This design was run with a modified .lib file in place of the original IHP SG13G2 PDK's. Gate delays, capacitances and power were changed (see the excerpt below), so these are not the results of the original IHP SG13G2. The PDK's .lef, .gds and wire RC files are unchanged.

===== src/rtl/fifo_window_reader_pkg.sv =====
// Shared state encoding and window-count helpers for the FIFO window reader.
// Helpers are functions so each instance can size its counters from its own RowLen.
package fifo_window_reader_pkg;

    typedef enum logic [1:0] {
        IDLE  = 2'd0,
        RUN   = 2'd1,
        FLUSH = 2'd2,
        DRAIN = 2'd3
    } state_t;

    localparam int DefRowLen   = 8;
    localparam int WinPerRowS1 = DefRowLen - 1;
    localparam int WinPerRowS2 = DefRowLen / 2;
    localparam int WinCntWidth = $clog2(DefRowLen);

    function automatic int win_per_row_s1(input int row_len);
        return row_len - 32'sd1;
    endfunction

    function automatic int win_per_row_s2(input int row_len);
        return row_len / 32'sd2;
    endfunction

    function automatic int win_cnt_width(input int row_len);
        return $clog2(row_len);
    endfunction

endpackage


===== src/rtl/window_out_reg.sv =====
// Valid/ready output register for one 2-element operand window.
// A load always wins; otherwise an accepted window clears valid and a stalled one holds.
module window_out_reg
    import fifo_window_reader_pkg::*;
#(
    parameter int DataWidth = 32
) (
    input  logic                 clk,
    input  logic                 aclr_n,
    input  logic                 load,
    input  logic [DataWidth-1:0] next_a,
    input  logic [DataWidth-1:0] next_b,
    input  logic                 next_last,
    input  logic                 ready,
    output logic                 valid,
    output logic [DataWidth-1:0] a,
    output logic [DataWidth-1:0] b,
    output logic                 last
);

    // Window register: load, drain on acceptance, or hold under back-pressure.
    always_ff @(posedge clk) begin
        if (!aclr_n) begin
            valid <= 1'b0;
            a     <= {DataWidth{1'b0}};
            b     <= {DataWidth{1'b0}};
            last  <= 1'b0;
        end else if (load) begin
            valid <= 1'b1;
            a     <= next_a;
            b     <= next_b;
            last  <= next_last;
        end else if (ready) begin
            valid <= 1'b0;
        end else begin
            valid <= valid;
        end
    end

endmodule


===== src/rtl/fifo_window_reader.sv =====
// Drains FIFO_Buffer through its dual-head read port and streams 2-element
// operand windows (stride-1 sliding or stride-2 disjoint) that never cross a row.
module fifo_window_reader
    import fifo_window_reader_pkg::*;
#(
    parameter int DataWidth   = 32,
    parameter int BufferSize  = 16,
    parameter int RowLen      = 8,
    parameter int RowCntWidth = 8
) (
    input  logic                   clk,
    input  logic                   aclr_n,
    input  logic                   Start,
    input  logic                   Stride2,
    input  logic [RowCntWidth-1:0] NumRows,
    output logic                   Busy,
    output logic                   Done,
    input  logic                   Empty,
    input  logic [BufferSize-1:0]  ReadyM,
    input  logic [DataWidth-1:0]   DataIn1,
    input  logic [DataWidth-1:0]   DataIn2,
    output logic                   Pop1,
    output logic                   Pop2,
    output logic                   OutValid,
    input  logic                   OutReady,
    output logic [DataWidth-1:0]   OutA,
    output logic [DataWidth-1:0]   OutB,
    output logic                   OutLast
);

    localparam int CntW = win_cnt_width(RowLen);
    localparam logic [CntW-1:0]        LastWinS1 = CntW'(win_per_row_s1(RowLen) - 1);
    localparam logic [CntW-1:0]        LastWinS2 = CntW'(win_per_row_s2(RowLen) - 1);
    localparam logic [CntW-1:0]        WinOne    = CntW'(1);
    localparam logic [RowCntWidth-1:0] RowOne    = RowCntWidth'(1);

    state_t                 state_r;
    state_t                 state_nxt_s;
    logic [CntW-1:0]        win_cnt_r;
    logic [RowCntWidth-1:0] row_cnt_r;
    logic [RowCntWidth-1:0] num_rows_r;
    logic                   stride2_r;
    logic                   busy_r;
    logic                   done_r;

    logic                   out_valid_s;
    logic                   slot_free_s;
    logic                   have1_s;
    logic                   have2_s;
    logic                   start_ok_s;
    logic                   last_win_s;
    logic                   last_row_s;
    logic                   drain_ok_s;
    logic                   fire_s;
    logic                   flush_pop_s;
    logic                   unused_ready_s;

    // Only the two head valid bits matter; Empty is folded in so no pop can hit an empty FIFO.
    assign slot_free_s    = !out_valid_s || OutReady;
    assign have2_s        = ReadyM[1] && !Empty;
    assign have1_s        = ReadyM[0] && !Empty;
    assign unused_ready_s = &{1'b0, ReadyM[BufferSize-1:2]};

    assign start_ok_s = Start && !busy_r && (state_r == IDLE);
    assign last_win_s = stride2_r ? (win_cnt_r == LastWinS2) : (win_cnt_r == LastWinS1);
    assign last_row_s = (row_cnt_r + RowOne) == num_rows_r;
    assign drain_ok_s = slot_free_s;

    // State register.
    always_ff @(posedge clk) begin
        if (!aclr_n) begin
            state_r <= IDLE;
        end else begin
            state_r <= state_nxt_s;
        end
    end

    // Next-state logic.
    always_comb begin
        state_nxt_s = state_r;
        case (state_r)
            IDLE: begin
                if (start_ok_s) begin
                    state_nxt_s = (NumRows == {RowCntWidth{1'b0}}) ? DRAIN : RUN;
                end else begin
                    state_nxt_s = IDLE;
                end
            end
            RUN: begin
                if (fire_s && last_win_s) begin
                    // Stride-1 leaves the row's last element in the FIFO; it must be dropped.
                    if (!stride2_r) begin
                        state_nxt_s = FLUSH;
                    end else if (last_row_s) begin
                        state_nxt_s = DRAIN;
                    end else begin
                        state_nxt_s = RUN;
                    end
                end else begin
                    state_nxt_s = RUN;
                end
            end
            FLUSH: begin
                if (flush_pop_s) begin
                    state_nxt_s = last_row_s ? DRAIN : RUN;
                end else begin
                    state_nxt_s = FLUSH;
                end
            end
            DRAIN: begin
                if (drain_ok_s) begin
                    state_nxt_s = IDLE;
                end else begin
                    state_nxt_s = DRAIN;
                end
            end
            default: begin
                state_nxt_s = IDLE;
            end
        endcase
    end

    // Per-state pop/load strobes, forced low while reset is asserted.
    always_comb begin
        fire_s      = 1'b0;
        flush_pop_s = 1'b0;
        if (aclr_n) begin
            case (state_r)
                RUN: begin
                    fire_s = slot_free_s && have2_s;
                end
                FLUSH: begin
                    flush_pop_s = have1_s;
                end
                default: begin
                    fire_s      = 1'b0;
                    flush_pop_s = 1'b0;
                end
            endcase
        end else begin
            fire_s      = 1'b0;
            flush_pop_s = 1'b0;
        end
    end

    assign Pop1 = fire_s || flush_pop_s;
    assign Pop2 = fire_s && stride2_r;

    // Job configuration capture and window/row counters.
    always_ff @(posedge clk) begin
        if (!aclr_n) begin
            stride2_r  <= 1'b0;
            num_rows_r <= {RowCntWidth{1'b0}};
            win_cnt_r  <= {CntW{1'b0}};
            row_cnt_r  <= {RowCntWidth{1'b0}};
        end else if (start_ok_s) begin
            stride2_r  <= Stride2;
            num_rows_r <= NumRows;
            win_cnt_r  <= {CntW{1'b0}};
            row_cnt_r  <= {RowCntWidth{1'b0}};
        end else if (fire_s) begin
            if (last_win_s) begin
                win_cnt_r <= {CntW{1'b0}};
                row_cnt_r <= stride2_r ? (row_cnt_r + RowOne) : row_cnt_r;
            end else begin
                win_cnt_r <= win_cnt_r + WinOne;
            end
        end else if (flush_pop_s) begin
            row_cnt_r <= row_cnt_r + RowOne;
        end else begin
            win_cnt_r <= win_cnt_r;
            row_cnt_r <= row_cnt_r;
        end
    end

    // Busy spans accepted Start through the Done cycle; Done pulses once the last window leaves.
    always_ff @(posedge clk) begin
        if (!aclr_n) begin
            busy_r <= 1'b0;
            done_r <= 1'b0;
        end else begin
            done_r <= (state_r == DRAIN) && drain_ok_s;
            if (start_ok_s) begin
                busy_r <= 1'b1;
            end else if (done_r) begin
                busy_r <= 1'b0;
            end else begin
                busy_r <= busy_r;
            end
        end
    end

    assign Busy     = busy_r;
    assign Done     = done_r;
    assign OutValid = out_valid_s;

    window_out_reg #(
        .DataWidth (DataWidth)
    ) u_window_out_reg (
        .clk       (clk),
        .aclr_n    (aclr_n),
        .load      (fire_s),
        .next_a    (DataIn1),
        .next_b    (DataIn2),
        .next_last (last_win_s),
        .ready     (OutReady),
        .valid     (out_valid_s),
        .a         (OutA),
        .b         (OutB),
        .last      (OutLast)
    );

endmodule


===== config.mk =====
export PLATFORM = ihp-sg13g2
export DESIGN_NAME = fifo_window_reader
export DESIGN_NICKNAME = d
export VERILOG_FILES = /design/src/rtl/fifo_window_reader_pkg.sv /design/src/rtl/window_out_reg.sv /design/src/rtl/fifo_window_reader.sv
export SDC_FILE = /design/constraint.sdc
export NUM_CORES = 1
export LEC_CHECK = 0
export ABC_AREA = 1
export BUFFER_PORTS_ARGS = -buffer_cell sg13g2_buf_4
export CORE_UTILIZATION = 50
export CTS_CLUSTER_SIZE = 8
export DETAILED_ROUTE_END_ITERATION = 8
export GPL_TIMING_DRIVEN = 0
export LIB_FILES = /design/modified/sg13g2_stdcell_typ_1p20V_25C.lib
export PLACE_DENSITY_LB_ADDON = 0.15
export SLEW_MARGIN = 25
export SYNTH_ARGS = -nofsm -noshare
export SYNTH_HDL_FRONTEND = slang
export SYNTH_SLANG_ARGS = --single-unit

===== constraint.sdc =====
create_clock -name clk -period 2.35 [get_ports clk]
set_clock_uncertainty 0.2 [all_clocks]
set_input_delay 0.1175 -clock clk [delete_from_list [all_inputs] [get_ports clk]]
set_output_delay 0.1175 -clock clk [all_outputs]
set_load 0.01 [all_outputs]

===== ihp-sg13g2_excerpts/config.mk =====
# From ihp-sg13g2/config.mk (excerpt)
# The design's config.mk overrides what is set with ?=.
export DONT_USE_CELLS += \
sg13g2_lgcp_1 \
sg13g2_sighold \
sg13g2_slgcp_1 \
sg13g2_dfrbp_2
export IO_PLACER_V ?= Metal2
export IO_PLACER_H ?= Metal3
export CORE_MARGIN ?= 17.5
export PLACE_DENSITY ?= 0.65
export MIN_ROUTING_LAYER    ?= Metal2
export MAX_ROUTING_LAYER    ?= Metal5

===== ihp-sg13g2_excerpts/tech.lef =====
# From ihp-sg13g2/lef/sg13g2_tech.lef (excerpt)
LAYER Metal1
  TYPE ROUTING ;
  DIRECTION HORIZONTAL ;
  PITCH 0.42 ;
  WIDTH 0.16 ;
END Metal1
LAYER Metal2
  TYPE ROUTING ;
  DIRECTION VERTICAL ;
  PITCH 0.48 ;
  WIDTH 0.20 ;
END Metal2
LAYER Metal3
  TYPE ROUTING ;
  DIRECTION HORIZONTAL ;
  PITCH 0.42 ;
  WIDTH 0.20 ;
END Metal3
LAYER Metal4
  TYPE ROUTING ;
  DIRECTION VERTICAL ;
  PITCH 0.48 ;
  WIDTH 0.20 ;
END Metal4
LAYER Metal5
  TYPE ROUTING ;
  DIRECTION HORIZONTAL ;
  PITCH 0.42 ;
  WIDTH 0.20 ;
END Metal5
# From ihp-sg13g2/lef/sg13g2_stdcell.lef (excerpt)
SITE CoreSite
  CLASS CORE ;
  SIZE 0.48 BY 3.78 ;
END CoreSite

===== ihp-sg13g2_excerpts/setRC.tcl =====
# From ihp-sg13g2/setRC.tcl (excerpt)
# kohm/um and pF/um, for estimates until the routed wires are extracted.
set_layer_rc -layer Metal2 -resistance 2.53519E-03 -capacitance 1.69121E-04
set_layer_rc -layer Metal3 -resistance 1.54329E-03 -capacitance 1.82832E-04
set_layer_rc -layer Metal4 -resistance 6.31424E-04 -capacitance 1.66454E-04
set_layer_rc -layer Metal5 -resistance 6.84051E-04 -capacitance 8.57431E-05
set_wire_rc -signal -resistance 2.07259E-03 -capacitance 1.73072E-04
set_wire_rc -clock -resistance 2.48603E-03 -capacitance 1.44812E-04

===== ihp-sg13g2_excerpts/modified/cells.lib =====
/* Modified .lib (not the original IHP SG13G2 values) */
/* An excerpt, not the whole library; the values are the modified ones that the flow read. It holds,
   for a selection of cell families, the type with the most instances after synthesis (run 1). It
   also covers part of the worst setup path after synthesis (run 1). Delay tables are given for some
   arcs of that path, cut to the rows and columns near its slews and loads. Where several tables fit
   an arc's edges, the slowest sets its delay; tables that set no delay on this path are left out.
   The other tables are samples, cut to their first index points. Other cells, attributes and tables
   are omitted. */
/* /design/modified/sg13g2_stdcell_typ_1p20V_25C.lib (modified) */
library (sg13g2_stdcell_typ_1p20V_25C) {
  delay_model : table_lookup;
  capacitive_load_unit (1,pf);
  leakage_power_unit : "1pW";
  time_unit : "1ns";
  voltage_unit : "1V";
  nom_voltage : 1.2;
  power_lut_template (POWER_7x7ds1) {
    variable_1 : input_transition_time;
    variable_2 : total_output_net_capacitance;
  }
  lu_table_template (TIMING_DELAY_7x7ds1) {
    variable_1 : input_net_transition;
    variable_2 : total_output_net_capacitance;
  }
  power_lut_template (passive_POWER_7x1ds1) {
    variable_1 : input_transition_time;
  }
  cell (sg13g2_a21o_1) {
    area : 12.7008;
    pin (X) {
      direction : "output";
      function : "((A1*A2)+B1)";
      max_capacitance : 0.3;
      timing () {
        related_pin : "B1";
        timing_sense : positive_unate;
        timing_type : combinational;
        when : "(A1 * !A2)";
        cell_fall (TIMING_DELAY_7x7ds1) {
          index_1 ("0.0186, 0.0966");
          index_2 ("0.001, 0.0234, 0.039");
          values ( \
            "0.14783, 0.253795, 0.31275", \
            "0.200982, 0.307557, 0.367034" \
          );
        }
      }
    }
    pin (A1) {
      direction : "input";
      capacitance : 0.00214689;
      rise_capacitance : 0.00214088;
      fall_capacitance : 0.0021529;
    }
    pin (A2) {
      direction : "input";
      capacitance : 0.0022178;
      rise_capacitance : 0.0022526;
      fall_capacitance : 0.00218299;
    }
    pin (B1) {
      direction : "input";
      capacitance : 0.00207899;
      rise_capacitance : 0.00212981;
      fall_capacitance : 0.00202817;
    }
  }
  cell (sg13g2_a21oi_1) {
    area : 9.072;
    cell_leakage_power : 62.9624;
    pin (Y) {
      direction : "output";
      function : "!((A1*A2)+B1)";
      max_capacitance : 0.3;
      internal_power () {
        related_pin : "B1";
        rise_power (POWER_7x7ds1) {
          index_1 ("0.0186, 0.0966, 0.174");
          index_2 ("0.001, 0.0234, 0.039");
          values ( \
            "0.00185202, 0.00222153, 0.00218744", \
            "0.00180293, 0.00201601, 0.00205567", \
            "0.0019301, 0.00195279, 0.00200193" \
          );
        }
      }
    }
    pin (A1) {
      direction : "input";
      capacitance : 0.002381;
      rise_capacitance : 0.00235888;
      fall_capacitance : 0.00240312;
    }
    pin (A2) {
      direction : "input";
      capacitance : 0.0024091;
      rise_capacitance : 0.0024457;
      fall_capacitance : 0.0023725;
    }
    pin (B1) {
      direction : "input";
      capacitance : 0.00227385;
      rise_capacitance : 0.00232955;
      fall_capacitance : 0.00221815;
    }
  }
  cell (sg13g2_and3_1) {
    area : 12.7008;
    cell_leakage_power : 52.7983;
    pin (X) {
      direction : "output";
      function : "(A*B*C)";
      max_capacitance : 0.3;
      timing () {
        related_pin : "A";
        timing_sense : positive_unate;
        timing_type : combinational;
        cell_rise (TIMING_DELAY_7x7ds1) {
          index_1 ("0.0186, 0.0966");
          index_2 ("0.001, 0.0234, 0.039");
          values ( \
            "0.0863044, 0.158888, 0.201092", \
            "0.116832, 0.189905, 0.232386" \
          );
        }
      }
    }
    pin (A) {
      direction : "input";
      capacitance : 0.00185108;
      rise_capacitance : 0.00184588;
      fall_capacitance : 0.00185627;
    }
    pin (B) {
      direction : "input";
      capacitance : 0.00183552;
      rise_capacitance : 0.00186627;
      fall_capacitance : 0.00180477;
    }
    pin (C) {
      direction : "input";
      capacitance : 0.00184141;
      rise_capacitance : 0.00188093;
      fall_capacitance : 0.0018019;
    }
  }
  cell (sg13g2_buf_1) {
    area : 7.2576;
    cell_leakage_power : 80.5314;
    pin (X) {
      direction : "output";
      function : "A";
      max_capacitance : 0.3;
      timing () {
        related_pin : "A";
        timing_sense : positive_unate;
        timing_type : combinational;
        cell_rise (TIMING_DELAY_7x7ds1) {
          index_1 ("0.0186, 0.0966, 0.174");
          index_2 ("0.001, 0.0234");
          values ( \
            "0.0700783, 0.162594", \
            "0.116994, 0.210411", \
            "0.146341, 0.240798" \
          );
        }
      }
    }
    pin (A) {
      direction : "input";
      capacitance : 0.00199178;
      rise_capacitance : 0.0020176;
      fall_capacitance : 0.00196596;
    }
  }
  cell (sg13g2_dfrbpq_1) {
    area : 48.9888;
    cell_leakage_power : 367.572;
    pin (Q) {
      direction : "output";
      function : "IQ";
      max_capacitance : 0.3;
      timing () {
        related_pin : "CLK";
        timing_sense : non_unate;
        timing_type : rising_edge;
        cell_fall (TIMING_DELAY_7x7ds1) {
          index_1 ("0.0186, 0.0966");
          index_2 ("0.001, 0.0234, 0.039");
          values ( \
            "0.260742, 0.353409, 0.411905", \
            "0.324301, 0.417182, 0.475909" \
          );
        }
      }
    }
    pin (CLK) {
      direction : "input";
      capacitance : 0.00210496;
      rise_capacitance : 0.00225671;
      fall_capacitance : 0.00192791;
      internal_power () {
        rise_power (passive_POWER_7x1ds1) {
          index_1 ("0.0186, 0.0966");
          values ( \
            "0.0121515, 0.0117266" \
          );
        }
      }
    }
    pin (D) {
      direction : "input";
      capacitance : 0.00107891;
      rise_capacitance : 0.00107124;
      fall_capacitance : 0.00108659;
    }
    pin (RESET_B) {
      direction : "input";
      capacitance : 0.00386586;
      rise_capacitance : 0.00387341;
      fall_capacitance : 0.00385957;
    }
    ff (IQ,IQN) {
      clear : "RESET_B'";
      clocked_on : "CLK";
      next_state : "D";
    }
  }
  cell (sg13g2_inv_1) {
    area : 5.4432;
    cell_leakage_power : 37.8019;
    pin (Y) {
      direction : "output";
      function : "!(A)";
      max_capacitance : 0.3;
      timing () {
        related_pin : "A";
        timing_sense : negative_unate;
        timing_type : combinational;
        cell_rise (TIMING_DELAY_7x7ds1) {
          index_1 ("0.0186, 0.0966");
          index_2 ("0.001, 0.0234, 0.039");
          values ( \
            "0.0187139, 0.0772562, 0.116605", \
            "0.0362484, 0.115915, 0.156831" \
          );
        }
      }
    }
    pin (A) {
      direction : "input";
      capacitance : 0.00197854;
      rise_capacitance : 0.00201425;
      fall_capacitance : 0.00194284;
    }
  }
  cell (sg13g2_nand2_1) {
    area : 7.2576;
    cell_leakage_power : 27.6235;
    pin (Y) {
      direction : "output";
      function : "!(A*B)";
      max_capacitance : 0.3;
    }
    pin (A) {
      direction : "input";
      capacitance : 0.00196243;
      rise_capacitance : 0.0019908;
      fall_capacitance : 0.00193407;
    }
    pin (B) {
      direction : "input";
      capacitance : 0.00202512;
      rise_capacitance : 0.0021053;
      fall_capacitance : 0.00194494;
    }
  }
  cell (sg13g2_nand2_2) {
    area : 10.8864;
    pin (Y) {
      direction : "output";
      function : "!(A*B)";
      max_capacitance : 0.6;
      timing () {
        related_pin : "A";
        timing_sense : negative_unate;
        timing_type : combinational;
        cell_fall (TIMING_DELAY_7x7ds1) {
          index_1 ("0.0186, 0.0966, 0.174");
          index_2 ("0.001, 0.0468");
          values ( \
            "0.0405281, 0.187591", \
            "0.0710497, 0.248032", \
            "0.0882707, 0.300531" \
          );
        }
      }
    }
    pin (A) {
      direction : "input";
      capacitance : 0.0038023;
      rise_capacitance : 0.00386527;
      fall_capacitance : 0.00373934;
    }
    pin (B) {
      direction : "input";
      capacitance : 0.00388493;
      rise_capacitance : 0.00404757;
      fall_capacitance : 0.00372229;
    }
  }
  cell (sg13g2_nor2_1) {
    area : 7.2576;
    cell_leakage_power : 44.7787;
    pin (Y) {
      direction : "output";
      function : "!(A+B)";
      max_capacitance : 0.3;
    }
    pin (A) {
      direction : "input";
      capacitance : 0.00240214;
      rise_capacitance : 0.00237962;
      fall_capacitance : 0.00242465;
    }
    pin (B) {
      direction : "input";
      capacitance : 0.00230606;
      rise_capacitance : 0.00236429;
      fall_capacitance : 0.00224782;
    }
  }
  cell (sg13g2_nor2_2) {
    area : 10.8864;
    pin (Y) {
      direction : "output";
      function : "!(A+B)";
      max_capacitance : 0.3;
      timing () {
        related_pin : "B";
        timing_sense : negative_unate;
        timing_type : combinational;
        cell_rise (TIMING_DELAY_7x7ds1) {
          index_1 ("0.0966, 0.174");
          index_2 ("0.001, 0.0234, 0.039");
          values ( \
            "0.0804724, 0.207858, 0.280683", \
            "0.0969478, 0.252116, 0.331383" \
          );
        }
      }
    }
    pin (A) {
      direction : "input";
      capacitance : 0.00458462;
      rise_capacitance : 0.0045485;
      fall_capacitance : 0.00462074;
    }
    pin (B) {
      direction : "input";
      capacitance : 0.00442741;
      rise_capacitance : 0.00454338;
      fall_capacitance : 0.00431143;
    }
  }
  cell (sg13g2_o21ai_1) {
    area : 9.072;
    cell_leakage_power : 53.1888;
    pin (Y) {
      direction : "output";
      function : "!((A1+A2)*B1)";
      max_capacitance : 0.3;
      timing () {
        related_pin : "A2";
        timing_sense : negative_unate;
        timing_type : combinational;
        cell_fall (TIMING_DELAY_7x7ds1) {
          index_1 ("0.0966, 0.174");
          index_2 ("0.001, 0.0234");
          values ( \
            "0.0638169, 0.172116", \
            "0.0767767, 0.201605" \
          );
        }
      }
      internal_power () {
        related_pin : "B1";
        rise_power (POWER_7x7ds1) {
          index_1 ("0.0186, 0.0966");
          index_2 ("0.001, 0.0234, 0.039");
          values ( \
            "0.00148448, 0.00193465, 0.00192797", \
            "0.00135005, 0.00172776, 0.00176192" \
          );
        }
      }
    }
    pin (A1) {
      direction : "input";
      capacitance : 0.00269724;
      rise_capacitance : 0.00277134;
      fall_capacitance : 0.00262314;
    }
    pin (A2) {
      direction : "input";
      capacitance : 0.00267248;
      rise_capacitance : 0.00282203;
      fall_capacitance : 0.00252293;
    }
    pin (B1) {
      direction : "input";
      capacitance : 0.0025677;
      rise_capacitance : 0.0026397;
      fall_capacitance : 0.00249571;
    }
  }
  cell (sg13g2_tiehi) {
    area : 7.2576;
    cell_leakage_power : 20.9038;
    pin (L_HI) {
      direction : "output";
      function : "1";
    }
  }
  cell (sg13g2_xnor2_1) {
    area : 14.5152;
    cell_leakage_power : 116.86;
    pin (Y) {
      direction : "output";
      function : "!(A^B)";
      max_capacitance : 0.3;
      timing () {
        related_pin : "A";
        timing_sense : non_unate;
        timing_type : combinational;
        cell_rise (TIMING_DELAY_7x7ds1) {
          index_1 ("0.0186, 0.0966");
          index_2 ("0.001, 0.0234");
          values ( \
            "0.0679951, 0.233019", \
            "0.102422, 0.273229" \
          );
        }
      }
    }
    pin (A) {
      direction : "input";
      capacitance : 0.00371038;
      rise_capacitance : 0.00373229;
      fall_capacitance : 0.00368848;
    }
    pin (B) {
      direction : "input";
      capacitance : 0.00335828;
      rise_capacitance : 0.00337234;
      fall_capacitance : 0.00334423;
    }
  }
}

The following results are with the modified .lib, not the original.
# The excerpt's cells in the synthesized netlist (run 1)
[synth_cells_by_type]
columns = ["cell_type", "count", "area_um2"]
rows = [
  ["inv_1", 93, 506.2],
  ["dfrbpq_1", 90, 4409.0],
  ["o21ai_1", 83, 753.0],
  ["a21oi_1", 82, 743.9],
  ["nand2_1", 21, 152.4],
  ["buf_1", 16, 116.1],
  ["nor2_1", 15, 108.9],
  ["xnor2_1", 9, 130.6],
  ["and3_1", 3, 38.1],
  ["nand2_2", 2, 21.8],
  ["a21o_1", 1, 12.7],
  ["nor2_2", 1, 10.9],
  ["tiehi", 1, 7.3],
  ["other types (12)", 42, 431.8],
  ["total", 459, 7442.7],
]

# Worst setup path after synthesis (run 1), arc by arc
# No wires, ideal clock.
[synth_path_start]
kind = "register to register"
launch_clk_at_ns = 0.0000
[synth_path_arcs]
columns = ["cell_type", "pins", "edge_in_out", "input_transition_ns", "load_pF", "cell_delay_ns"]
rows = [
  ["dfrbpq_1", "CLK->Q", "rise->fall", 0.0000, 0.0119, 0.2908],
  ["nand2_1", "B->Y", "fall->rise", 0.0775, 0.0088, 0.1060],
  ["nand3_1", "A->Y", "rise->fall", 0.0861, 0.0043, 0.1279],
  ["nor2_2", "B->Y", "fall->rise", 0.1038, 0.0167, 0.1730],
  ["inv_2", "A->Y", "rise->fall", 0.1515, 0.0169, 0.0686],
  ["nand2b_2", "B->Y", "fall->rise", 0.0492, 0.0139, 0.0712],
  ["nand2_2", "A->Y", "rise->fall", 0.0702, 0.0144, 0.1094],
  ["inv_1", "A->Y", "fall->rise", 0.0909, 0.0262, 0.1203],
  ["o21ai_1", "A2->Y", "rise->fall", 0.1090, 0.0020, 0.0710],
  ["a21o_1", "B1->X", "fall->fall", 0.0384, 0.0019, 0.1658],
  ["inv_1", "A->Y", "fall->rise", 0.0410, 0.0011, 0.0240],
]
[synth_path_end]
arrival_ns = 1.3279
required_time_ns = 1.9567
slack_ns = 0.6288

The following results are with the modified .lib, not the original.
==> out/metrics.yaml, run 1 <==
critical_path:
  start_kind: "flop"
  crit_top_cell: "buf_1"
  cp_max_fo: 8
  crit_path_end_kind: "flop"
  crit_chain: "nand3_1, nor2_2, buf_2, buf_4, buf_1, buf_1, a21oi_1"
  crit_slowest_cell: "dfrbpq_1"
  worstPathArrival_ps: 2350
  crit_family: "buffers and inverters"
  path_buf_inv: 4
  path_class: "flop to flop"
  cp.required_ps: 2380
  cpPeakStageDelay_ps: 390
global_route:
  grt_pass1_vias: 4591
  antenna_found_initial: 0
  metal2_usage_pct: 33.57
  grt_max_degree: 17
  grtUsagemetal3_pct: 15.70
  busiest_layer: "Metal2"
  grt_pass1_wl_mm: 33.10
  grtUsagemetal4_pct: 1.428
  grt_usage_pct: 12.12
  overflow: 0
yosys:
  synth_top_area_share_pct: 59.24
  synthCells: 459
  synth_cell_types: 25
  synth.most_common_cell: "inv_1"
  seq_area_frac_synth_pct: 59.24
  synth.largest_area_cell: "dfrbpq_1"
  synth_common_cells: "inv_1 (93), dfrbpq_1 (90), o21ai_1 (83)"
  syn_area_um2: 7443
  synth_area_per_cell_um2: 16.21
  synth_warnings: 1
  synth.area.top_cells: "dfrbpq_1 (59%), o21ai_1 (10%), a21oi_1 (10%)"
  synthFlopType: "dfrbpq_1"
  ys_ff_latch: 90
pwr:
  seqPwrFrac_pct: 66.3
  combinationalPowerShare_pct: 9.0
  ir_worst_vdd_mv: 3.743
  internal_power_mw: 3.032
  power_frac_clock_pct: 24.7
  p_leak_nw: 151.6
  p_switching_uw: 515.7
  power_density_nw_per_um2: 288.7
  p_sw_share_pct: 14.53
placed_design:
  finalWeightedCongestion: 0.5555
  placedCellCount: 720
  hpwlAfterDp_mm: 14.51
  post_dp_cell_area_um2: 10410
  portBuffers: 148
  dp_slack_ps: -116.2
die:
  core_area_um2: 14230
  pin_count: 164
  row_count: 31
  tap-cell-count: 0
  die_h_um: 157.0
  start_util_pct: 52.30
  die_x_um: 157.0
  die-area_um2: 24650
clock_tree:
  h-tree-depth: 4
  cts_tree: "built"
  worstSkewPairLatency_ps: 470
  clk_path_buf_depth: 2
  numCtsBuffers: 17
  cts.reportedPaths.clkPinSlew_ps: 50
  cts_root_buf: "buf_4"
  clock_sinks: 90
timing:
  final.setup.worst_slack_ps: 32.09
  drv_fanout: 1
  tns_ps: 0
  fin_hold_ws_ps: 78.90
  hold_viol: 0
  post-route-period-util_pct: 98.63
  max_freq_mhz: 431.4
  worst-slew-pin-transition_ps: 394.6
  slew_headroom_pct: 84.26
  slew_viol_final: 0
  setup_viol: 0
  fin_crit_ps: 2318
final_layout:
  area_growth_pct: 65.11
  nets: 917
  final_cell_area_um2: 12290
  layout-drive-gt1-share_pct: 24.67
  layout.cells.non_filler: 827
  diodes: 0
drt:
  drc: 0
  via_per_inst: 5.652
  vias: 4674
  ant_nets: 0
  drt-wirelength-per-cell_um: 27.79
  wl_mm: 22.99
  drt-initial-drc-count: 364
  dr.pass1.iters: 5
min_path:
  hp-class: "input pin to flop"
outcome:
  status: "complete, but fails checks"
  violations: "max-fanout violations"
flow_run:
  cap_violations: 0
-- layout make-up --
type	instances	area, um2
buffer	25	201.4
clock buffer	23	446.3
fill	417	1941
inverter	94	513.5
multi-input combinational	249	2330
sequential	90	4409
tie	90	653.2
timing repair buffer	256	3736
-- what timing repair did --
item | 4_1_cts | 5_1_grt
setup buffers | 1 | 3
endpoints found under the setup margin | 55 | 62
endpoints found under the hold margin | 77 | 0
pin swaps | 1 | 1
hold buffers | 80 | 0
gates resized for setup | 1 | 25
-- power by group through the flow --
| stage | combinational [mW] | sequential, mW | clock (mW) |
|---|---|---|---|
| 2_1_floorplan | 0.0776 | 2.39 | 0 |
| 3_3_place_gp | 0.198 | 2.39 | 0 |
| 3_5_place_dp | 0.212 | 2.39 | 0 |
| 4_1_cts | 0.295 | 2.35 | 0.866 |
| 5_1_grt | 0.344 | 2.35 | 0.944 |
| 6_report | 0.319 | 2.35 | 0.876 |
-- worst paths after layout --
path | to | cells past startpoint | start | slack (ps)
worst min-delay path | state_r[0]$_SDFF_PN0_ | 6 | ReadyM[0] | 80
worst max-delay path | u_window_out_reg.a[0]$_SDFFE_PN0P_ | 7 | state_r[0]$_SDFF_PN0_ | 30
worst max register to register | u_window_out_reg.a[0]$_SDFFE_PN0P_ | 7 | state_r[0]$_SDFF_PN0_ | 30
worst min register to register | num_rows_r[1]$_SDFFE_PN0P_ | 2 | num_rows_r[1]$_SDFFE_PN0P_ | 270
-- sequential cells by signal (all words and copies together) (netlist names) --
| name | flops |
|---|---|
| u_window_out_reg.a | 32 |
| u_window_out_reg.b | 32 |
| num_rows_r | 8 |
| row_cnt_r | 8 |
| win_cnt_r | 3 |
| state_r | 2 |
| Busy | 1 |
| Done | 1 |
| stride2_r | 1 |
| u_window_out_reg.last | 1 |
| u_window_out_reg.valid | 1 |
-- cells by family (layout without fill, tap and decap cells) --
logic type	after synthesis	after routing	synth area share, %
AND/OR/NAND/NOR	68	68	7.899
other	1	90	0.09751
AO/OA/AOI/OAI	167	167	20.48
XOR/XNOR	14	14	2.730
flip-flops	90	90	59.24
buffers and inverters	119	398	9.556
-- placed cells by master, fill, tap and decap left out --
| cell type | n |
|---|---|
| a21o_1 | 1 |
| a21oi_1 | 80 |
| a21oi_2 | 2 |
| a221oi_1 | 1 |
| and2_1 | 2 |
| and3_1 | 3 |
| and4_1 | 1 |
| buf_1 | 28 |
| buf_2 | 23 |
| buf_4 | 156 |
| buf_8 | 17 |
| dfrbpq_1 | 90 |
| dlygate4sd3_1 | 80 |
| inv_1 | 93 |
| inv_2 | 1 |
| nand2_1 | 20 |
| nand2_2 | 3 |
| nand2b_1 | 2 |
| nand2b_2 | 1 |
| nand3_1 | 11 |
| nand4_1 | 4 |
| nor2_1 | 15 |
| nor2_2 | 1 |
| nor3_1 | 4 |
| nor4_1 | 1 |
| o21ai_1 | 83 |
| tiehi | 90 |
| xnor2_1 | 9 |
| xor2_1 | 5 |
-- through the flow --
step / total power [mW] / util [%]
6_report: 3.548 / 86.36
5_1_grt: 3.641 / 86.36
4_1_cts: 3.512 / 85.54
3_5_place_dp: 2.600 / 73.16
3_3_place_gp: 2.583 / 71.94
2_1_floorplan: 2.465 / -
-- worst min-delay path, delay by kind of cell --
kind,cells,cell delay (ps)
AO/OA/AOI/OAI,1,70
buffers and inverters,1,80
AND/OR/NAND/NOR,4,420
-- layer usage --
| metal | share of wire, % | wire, um |
|---|---|---|
| Metal2 | 57 | 13040 |
| Metal4 | 7.6 | 1740 |
| Metal3 | 36 | 8208 |
| Metal5 | 0 | 0 |
Note: power is estimated with default switching activity, not from simulation.
==> inputs of run 2 (changes only) <==
- clock period: 2.35 -> 2.2 ns (I/O delays scaled with it)
The following results are with the modified .lib, not the original.
==> out/metrics.yaml, run 2 (synthesis gave the netlist of run 1 again) <==
outcome:
  status: "complete, but fails checks"
  violations: "max-fanout violations"
pwr:
  internal_power_mw: 3.246
  p_switching_uw: 601.1
  power_frac_clock_pct: 25.2
  ir_worst_vdd_mv: 5.118
  p_sw_share_pct: 15.62
  power_density_nw_per_um2: 306.0
  seqPwrFrac_pct: 65.3
  p_leak_nw: 153.0
  combinationalPowerShare_pct: 9.5
final_layout:
  final_cell_mix: "buf_4 (156), inv_1 (92), tiehi (90), dfrbpq_1 (88), o21ai_1 (83)"
  layout.cells.non_filler: 834
  layout-drive-gt1-share_pct: 26.38
  nets: 924
  area_growth_pct: 68.94
  diodes: 0
  reg_top3: "u_window_out_reg.a: 32 flops, u_window_out_reg.b: 32 flops"
  layout_commonest_cell: "buf_4"
critical_path:
  path_buf_inv: 5
  worstPathArrival_ps: 2170
  crit_path_end_kind: "flop"
  cp.required_ps: 2200
  cpPeakStageDelay_ps: 330
  crit_slowest_cell: "dfrbpq_2"
  crit_family: "simple AND/OR/NAND/NOR gates"
  start_kind: "flop"
  path_class: "flop to flop"
  crit_chain: "nand2_2, nand3_1, nor2_2, buf_2, buf_8, inv_2, nand2b_2, nand2_2, inv_2, buf_8, o21ai_1, a21oi_1"
  cp_max_fo: 8
clock_tree:
  cts_tree: "built"
  numCtsBuffers: 17
  cts_root_buf: "buf_4"
  clock_sinks: 90
  h-tree-depth: 4
  worstSkewPairLatency_ps: 470
  clk_path_buf_depth: 2
  cts.reportedPaths.clkPinSlew_ps: 50
drt:
  drt-wirelength-per-cell_um: 32.17
  wl_mm: 26.83
  ant_nets: 0
  via_per_inst: 5.946
  dr.pass1.iters: 4
  drc: 0
  vias: 4959
  drt-initial-drc-count: 542
die:
  start_util_pct: 52.30
  die_h_um: 157.0
  row_count: 31
  tap-cell-count: 0
  pin_count: 164
  core_area_um2: 14230
  die_x_um: 157.0
  die-area_um2: 24650
placed_design:
  placedCellCount: 720
  hpwlAfterDp_mm: 14.51
  portBuffers: 148
  finalWeightedCongestion: 0.5555
timing:
  max_freq_mhz: 460.3
  hold_viol: 0
  fin_hold_ws_ps: 79.61
  drv_fanout: 1
  post-route-period-util_pct: 98.75
  setup_viol: 0
  worst-slew-pin-transition_ps: 371.0
  fin_crit_ps: 2173
  slew_viol_final: 0
  slew_headroom_pct: 85.20
global_route:
  grt_max_degree: 17
  busiest_layer: "Metal2"
  antenna_found_initial: 0
  metal2_usage_pct: 35.57
  grt_pass1_wl_mm: 34.02
  grtUsagemetal4_pct: 0.7233
  grtUsagemetal3_pct: 16.06
  grt_pass1_vias: 4605
  grt_usage_pct: 12.51
  overflow: 0
flow_run:
  cap_violations: 0
min_path:
  hp-class: "input pin to flop"
-- run 2: cell count changes in the layout (fill, tap and decap cells not counted) --
| cell | delta |
|---|---|
| inv_1 | -1 |
| nor2_2 | +1 |
| buf_8 | +12 |
| buf_2 | -8 |
| nor2_1 | -1 |
| inv_2 | +1 |
| a21oi_2 | +8 |
| dfrbpq_2 | +2 |
| buf_1 | +3 |
| dfrbpq_1 | -2 |
| a21oi_1 | -8 |
-- run 2: final cells by class --
| class | instances | area, um2 |
|---|---|---|
| buffer | 25 | 290.3 |
| clock buffer | 23 | 446.3 |
| timing repair buffer | 263 | 3879 |
| fill | 383 | 1657 |
| inverter | 94 | 515.3 |
| multi-input combinational | 249 | 2377 |
| sequential | 90 | 4413 |
| tie | 90 | 653.2 |
-- run 2: timing repair --
action | 4_1_cts | 5_1_grt
gates resized for setup | 12 | 47
endpoints found under the setup margin | 57 | 72
pin swaps | 1 | 7
hold buffers | 80 | 0
setup buffers | 2 | 9
endpoints found under the hold margin | 77 | 0
-- run 2: worst min-delay path: stages --
cell	delay, ps
buf_4	80
nand3_1	90
nor2_1	90
nor3_1	170
o21ai_1	80
and2_1	70
-- run 2: power groups by stage --
stage | logic, mW | registers, mW | clock network (mW)
3_5_place_dp | 0.227 | 2.55 | 0
4_1_cts | 0.316 | 2.51 | 0.925
6_report | 0.364 | 2.51 | 0.969
3_3_place_gp | 0.211 | 2.55 | 0
5_1_grt | 0.389 | 2.51 | 1.03
2_1_floorplan | 0.0829 | 2.55 | 0
-- run 2: path summary, 6_finish.rpt --
path              slack (ps)                         end  cells after the start                                start
setup / recovery          30   row_cnt_r[5]$_SDFFE_PP0P_                     12  u_window_out_reg.valid$_SDFFE_PN0P_
hold / removal            80       state_r[0]$_SDFF_PN0_                      6                            ReadyM[0]
setup reg to reg          30   row_cnt_r[5]$_SDFFE_PP0P_                     12  u_window_out_reg.valid$_SDFFE_PN0P_
hold reg to reg          270  num_rows_r[1]$_SDFFE_PN0P_                      2           num_rows_r[1]$_SDFFE_PN0P_
-- run 2: through the flow --
step | TNS, ps | worst slack, ps | utilization [%] | power [mW] | area, um2
2_1_floorplan | 0 | 478.8 | - | 2.633 | 8089
3_3_place_gp | 0 | 210.0 | 71.94 | 2.759 | 10240
3_5_place_dp | -12260 | -266.2 | 73.16 | 2.777 | 10410
4_1_cts | 0 | 11.06 | 85.77 | 3.752 | 12210
5_1_grt | -557.8 | -77.49 | 88.36 | 3.931 | 12570
6_report | 0 | 27.43 | 88.36 | 3.847 | 12570
-- run 2: routing by layer --
layer | wire length (um) | vias to the layer above | part of all wire (%)
Metal3 | 9366 | 342 | 35
Metal1 | - | 2222 | -
Metal2 | 14360 | 2390 | 54
Metal5 | 31 | - | 0.12
Metal4 | 3073 | 5 | 11
==> inputs of run 3 (changes only) <==
- CORE_ASPECT_RATIO: default -> 1.25
The following results are with the modified .lib, not the original.
==> out/metrics.yaml, run 3 (synthesis gave the netlist of run 1 again) <==
final_layout:
  nets: 917
  layout-drive-gt1-share_pct: 25.27
  reg_top3: "u_window_out_reg.a: 32 flops, u_window_out_reg.b: 32 flops"
  area_growth_pct: 65.82
  final_cell_area_um2: 12340
  final_cell_mix: "buf_4 (157), inv_1 (91), tiehi (90), dfrbpq_1 (88), o21ai_1 (83)"
  layout_commonest_cell: "buf_4"
  diodes: 0
flow_run:
  cap_violations: 0
clock_tree:
  cts_root_buf: "buf_4"
  cts_tree: "built"
  cts.reportedPaths.clkPinSlew_ps: 50
  numCtsBuffers: 17
  h-tree-depth: 4
  clock_sinks: 90
  clk_path_buf_depth: 2
  worstSkewPairLatency_ps: 460
timing:
  fin_crit_ps: 2147
  worst-slew-pin-transition_ps: 332.7
  hold_viol: 0
  max_freq_mhz: 465.8
  setup_viol: 0
  final.setup.worst_slack_ps: 53.06
  rsz0062_at_grt: "yes"
  slew_viol_final: 0
  drv_fanout: 1
  post-route-period-util_pct: 97.59
  slew_headroom_pct: 86.73
pwr:
  power_density_nw_per_um2: 304.5
  seqPwrFrac_pct: 66.9
  p_sw_share_pct: 13.77
  combinationalPowerShare_pct: 8.9
  power_frac_clock_pct: 24.2
  ir_worst_vdd_mv: 3.613
  p_switching_uw: 517.5
  p_leak_nw: 153.3
  internal_power_mw: 3.240
placed_design:
  finalWeightedCongestion: 0.5603
  hpwlAfterDp_mm: 14.23
  dp_slack_ps: -278.2
  post_dp_cell_area_um2: 10410
  portBuffers: 148
global_route:
  grt_usage_pct: 11.39
  grt_pass1_vias: 4481
  overflow: 0
  grt_max_degree: 17
  grt_pass1_wl_mm: 31.46
  antenna_found_initial: 0
die:
  start_util_pct: 51.86
  row_count: 35
  core_area_um2: 14350
  die_x_um: 144.1
  tap-cell-count: 0
  die_h_um: 171.4
  pin_count: 164
  die-area_um2: 24700
critical_path:
  cp.required_ps: 2210
  worstPathArrival_ps: 2160
  reg2reg_depth: 9
  start_kind: "flop"
  crit_path_end_kind: "flop"
  path_class: "flop to flop"
  cp_max_fo: 8
min_path:
  hold_path_depth: 6
  hp-class: "input pin to flop"
outcome:
  status: "complete, but fails checks"
  violations: "max-fanout violations"
drt:
  drt-wirelength-per-cell_um: 25.10
  drc: 0
  dr.pass1.iters: 4
  via_per_inst: 5.319
  wl_mm: 20.76
  drt-initial-drc-count: 286
  vias: 4399
  ant_nets: 0
-- run 3: changes by cell type in the layout (fill, tap and decap cells not counted), sizes merged --
cell  previous run  this run
buf            231       224
-- run 3: path summary, 6_finish.rpt --
check,startpoint,endpoint,slack [ps]
worst min-delay path,ReadyM[0],state_r[0]$_SDFF_PN0_,70
worst min register to register,num_rows_r[4]$_SDFFE_PN0P_,num_rows_r[4]$_SDFFE_PN0P_,300
worst max-delay path,u_window_out_reg.valid$_SDFFE_PN0P_,u_window_out_reg.b[22]$_SDFFE_PN0P_,50
worst max register to register,u_window_out_reg.valid$_SDFFE_PN0P_,u_window_out_reg.b[22]$_SDFFE_PN0P_,50
-- run 3: repair_timing --
action                                  CTS  global route
setup buffers                             1             4
hold buffers                             79             1
endpoints found under the setup margin   56            67
gates resized for setup                  11            26
hold endpoints to repair                 83             1
pin swaps                                 1             1
-- run 3: worst max-delay path, stage by stage, from the launching register on --
cell,delay [ps]
dfrbpq_2,330
nand2_2,80
nand3_1,130
nor2_2,200
buf_8,180
buf_4,170
buf_2,150
buf_4,180
o21ai_1,100
a21oi_1,170
-- run 3: cell type report --
cell class	instances	area, um2
Multi-Input combinational cell	249	2344
Tie cell	90	653.2
Sequential cell	90	4413
Clock buffer	23	446.3
Timing Repair Buffer	257	3763
Fill cell	454	2010
Inverter	94	517.1
Buffer	24	205.0
-- run 3: power groups by stage --
stage / clock [mW] / combinational (mW) / sequential [mW]
after global placement: 0 / 0.214 / 2.55
after global routing: 0.981 / 0.363 / 2.51
final: 0.911 / 0.333 / 2.51
after detailed placement: 0 / 0.228 / 2.55
after floorplan: 0 / 0.0829 / 2.55
after CTS: 0.920 / 0.313 / 2.51
-- run 3: stage by stage --
stage / setup TNS (ps) / hold WS, ps / utilization (%) / instances / power, mW
floorplan: 0 / 58.30 / - / 548 / 2.633
global placement: 0 / 149.7 / 71.33 / 696 / 2.762
detailed placement: -10850 / 152.3 / 72.54 / 720 / 2.778
CTS: 0 / 8.674 / 84.83 / 823 / 3.745
global route: -1064 / 108.8 / 85.99 / 827 / 3.858
finish: 0 / 72.97 / 85.99 / 827 / 3.758
-- run 3: metal layers --
layer	GRT usage (%)	vias up	routed length (um)
Metal2	34.26	1996	12380
Metal4	1.168	6	1374
Metal1	-	2207	-
Metal3	13.38	190	6991
Metal5	0	-	14
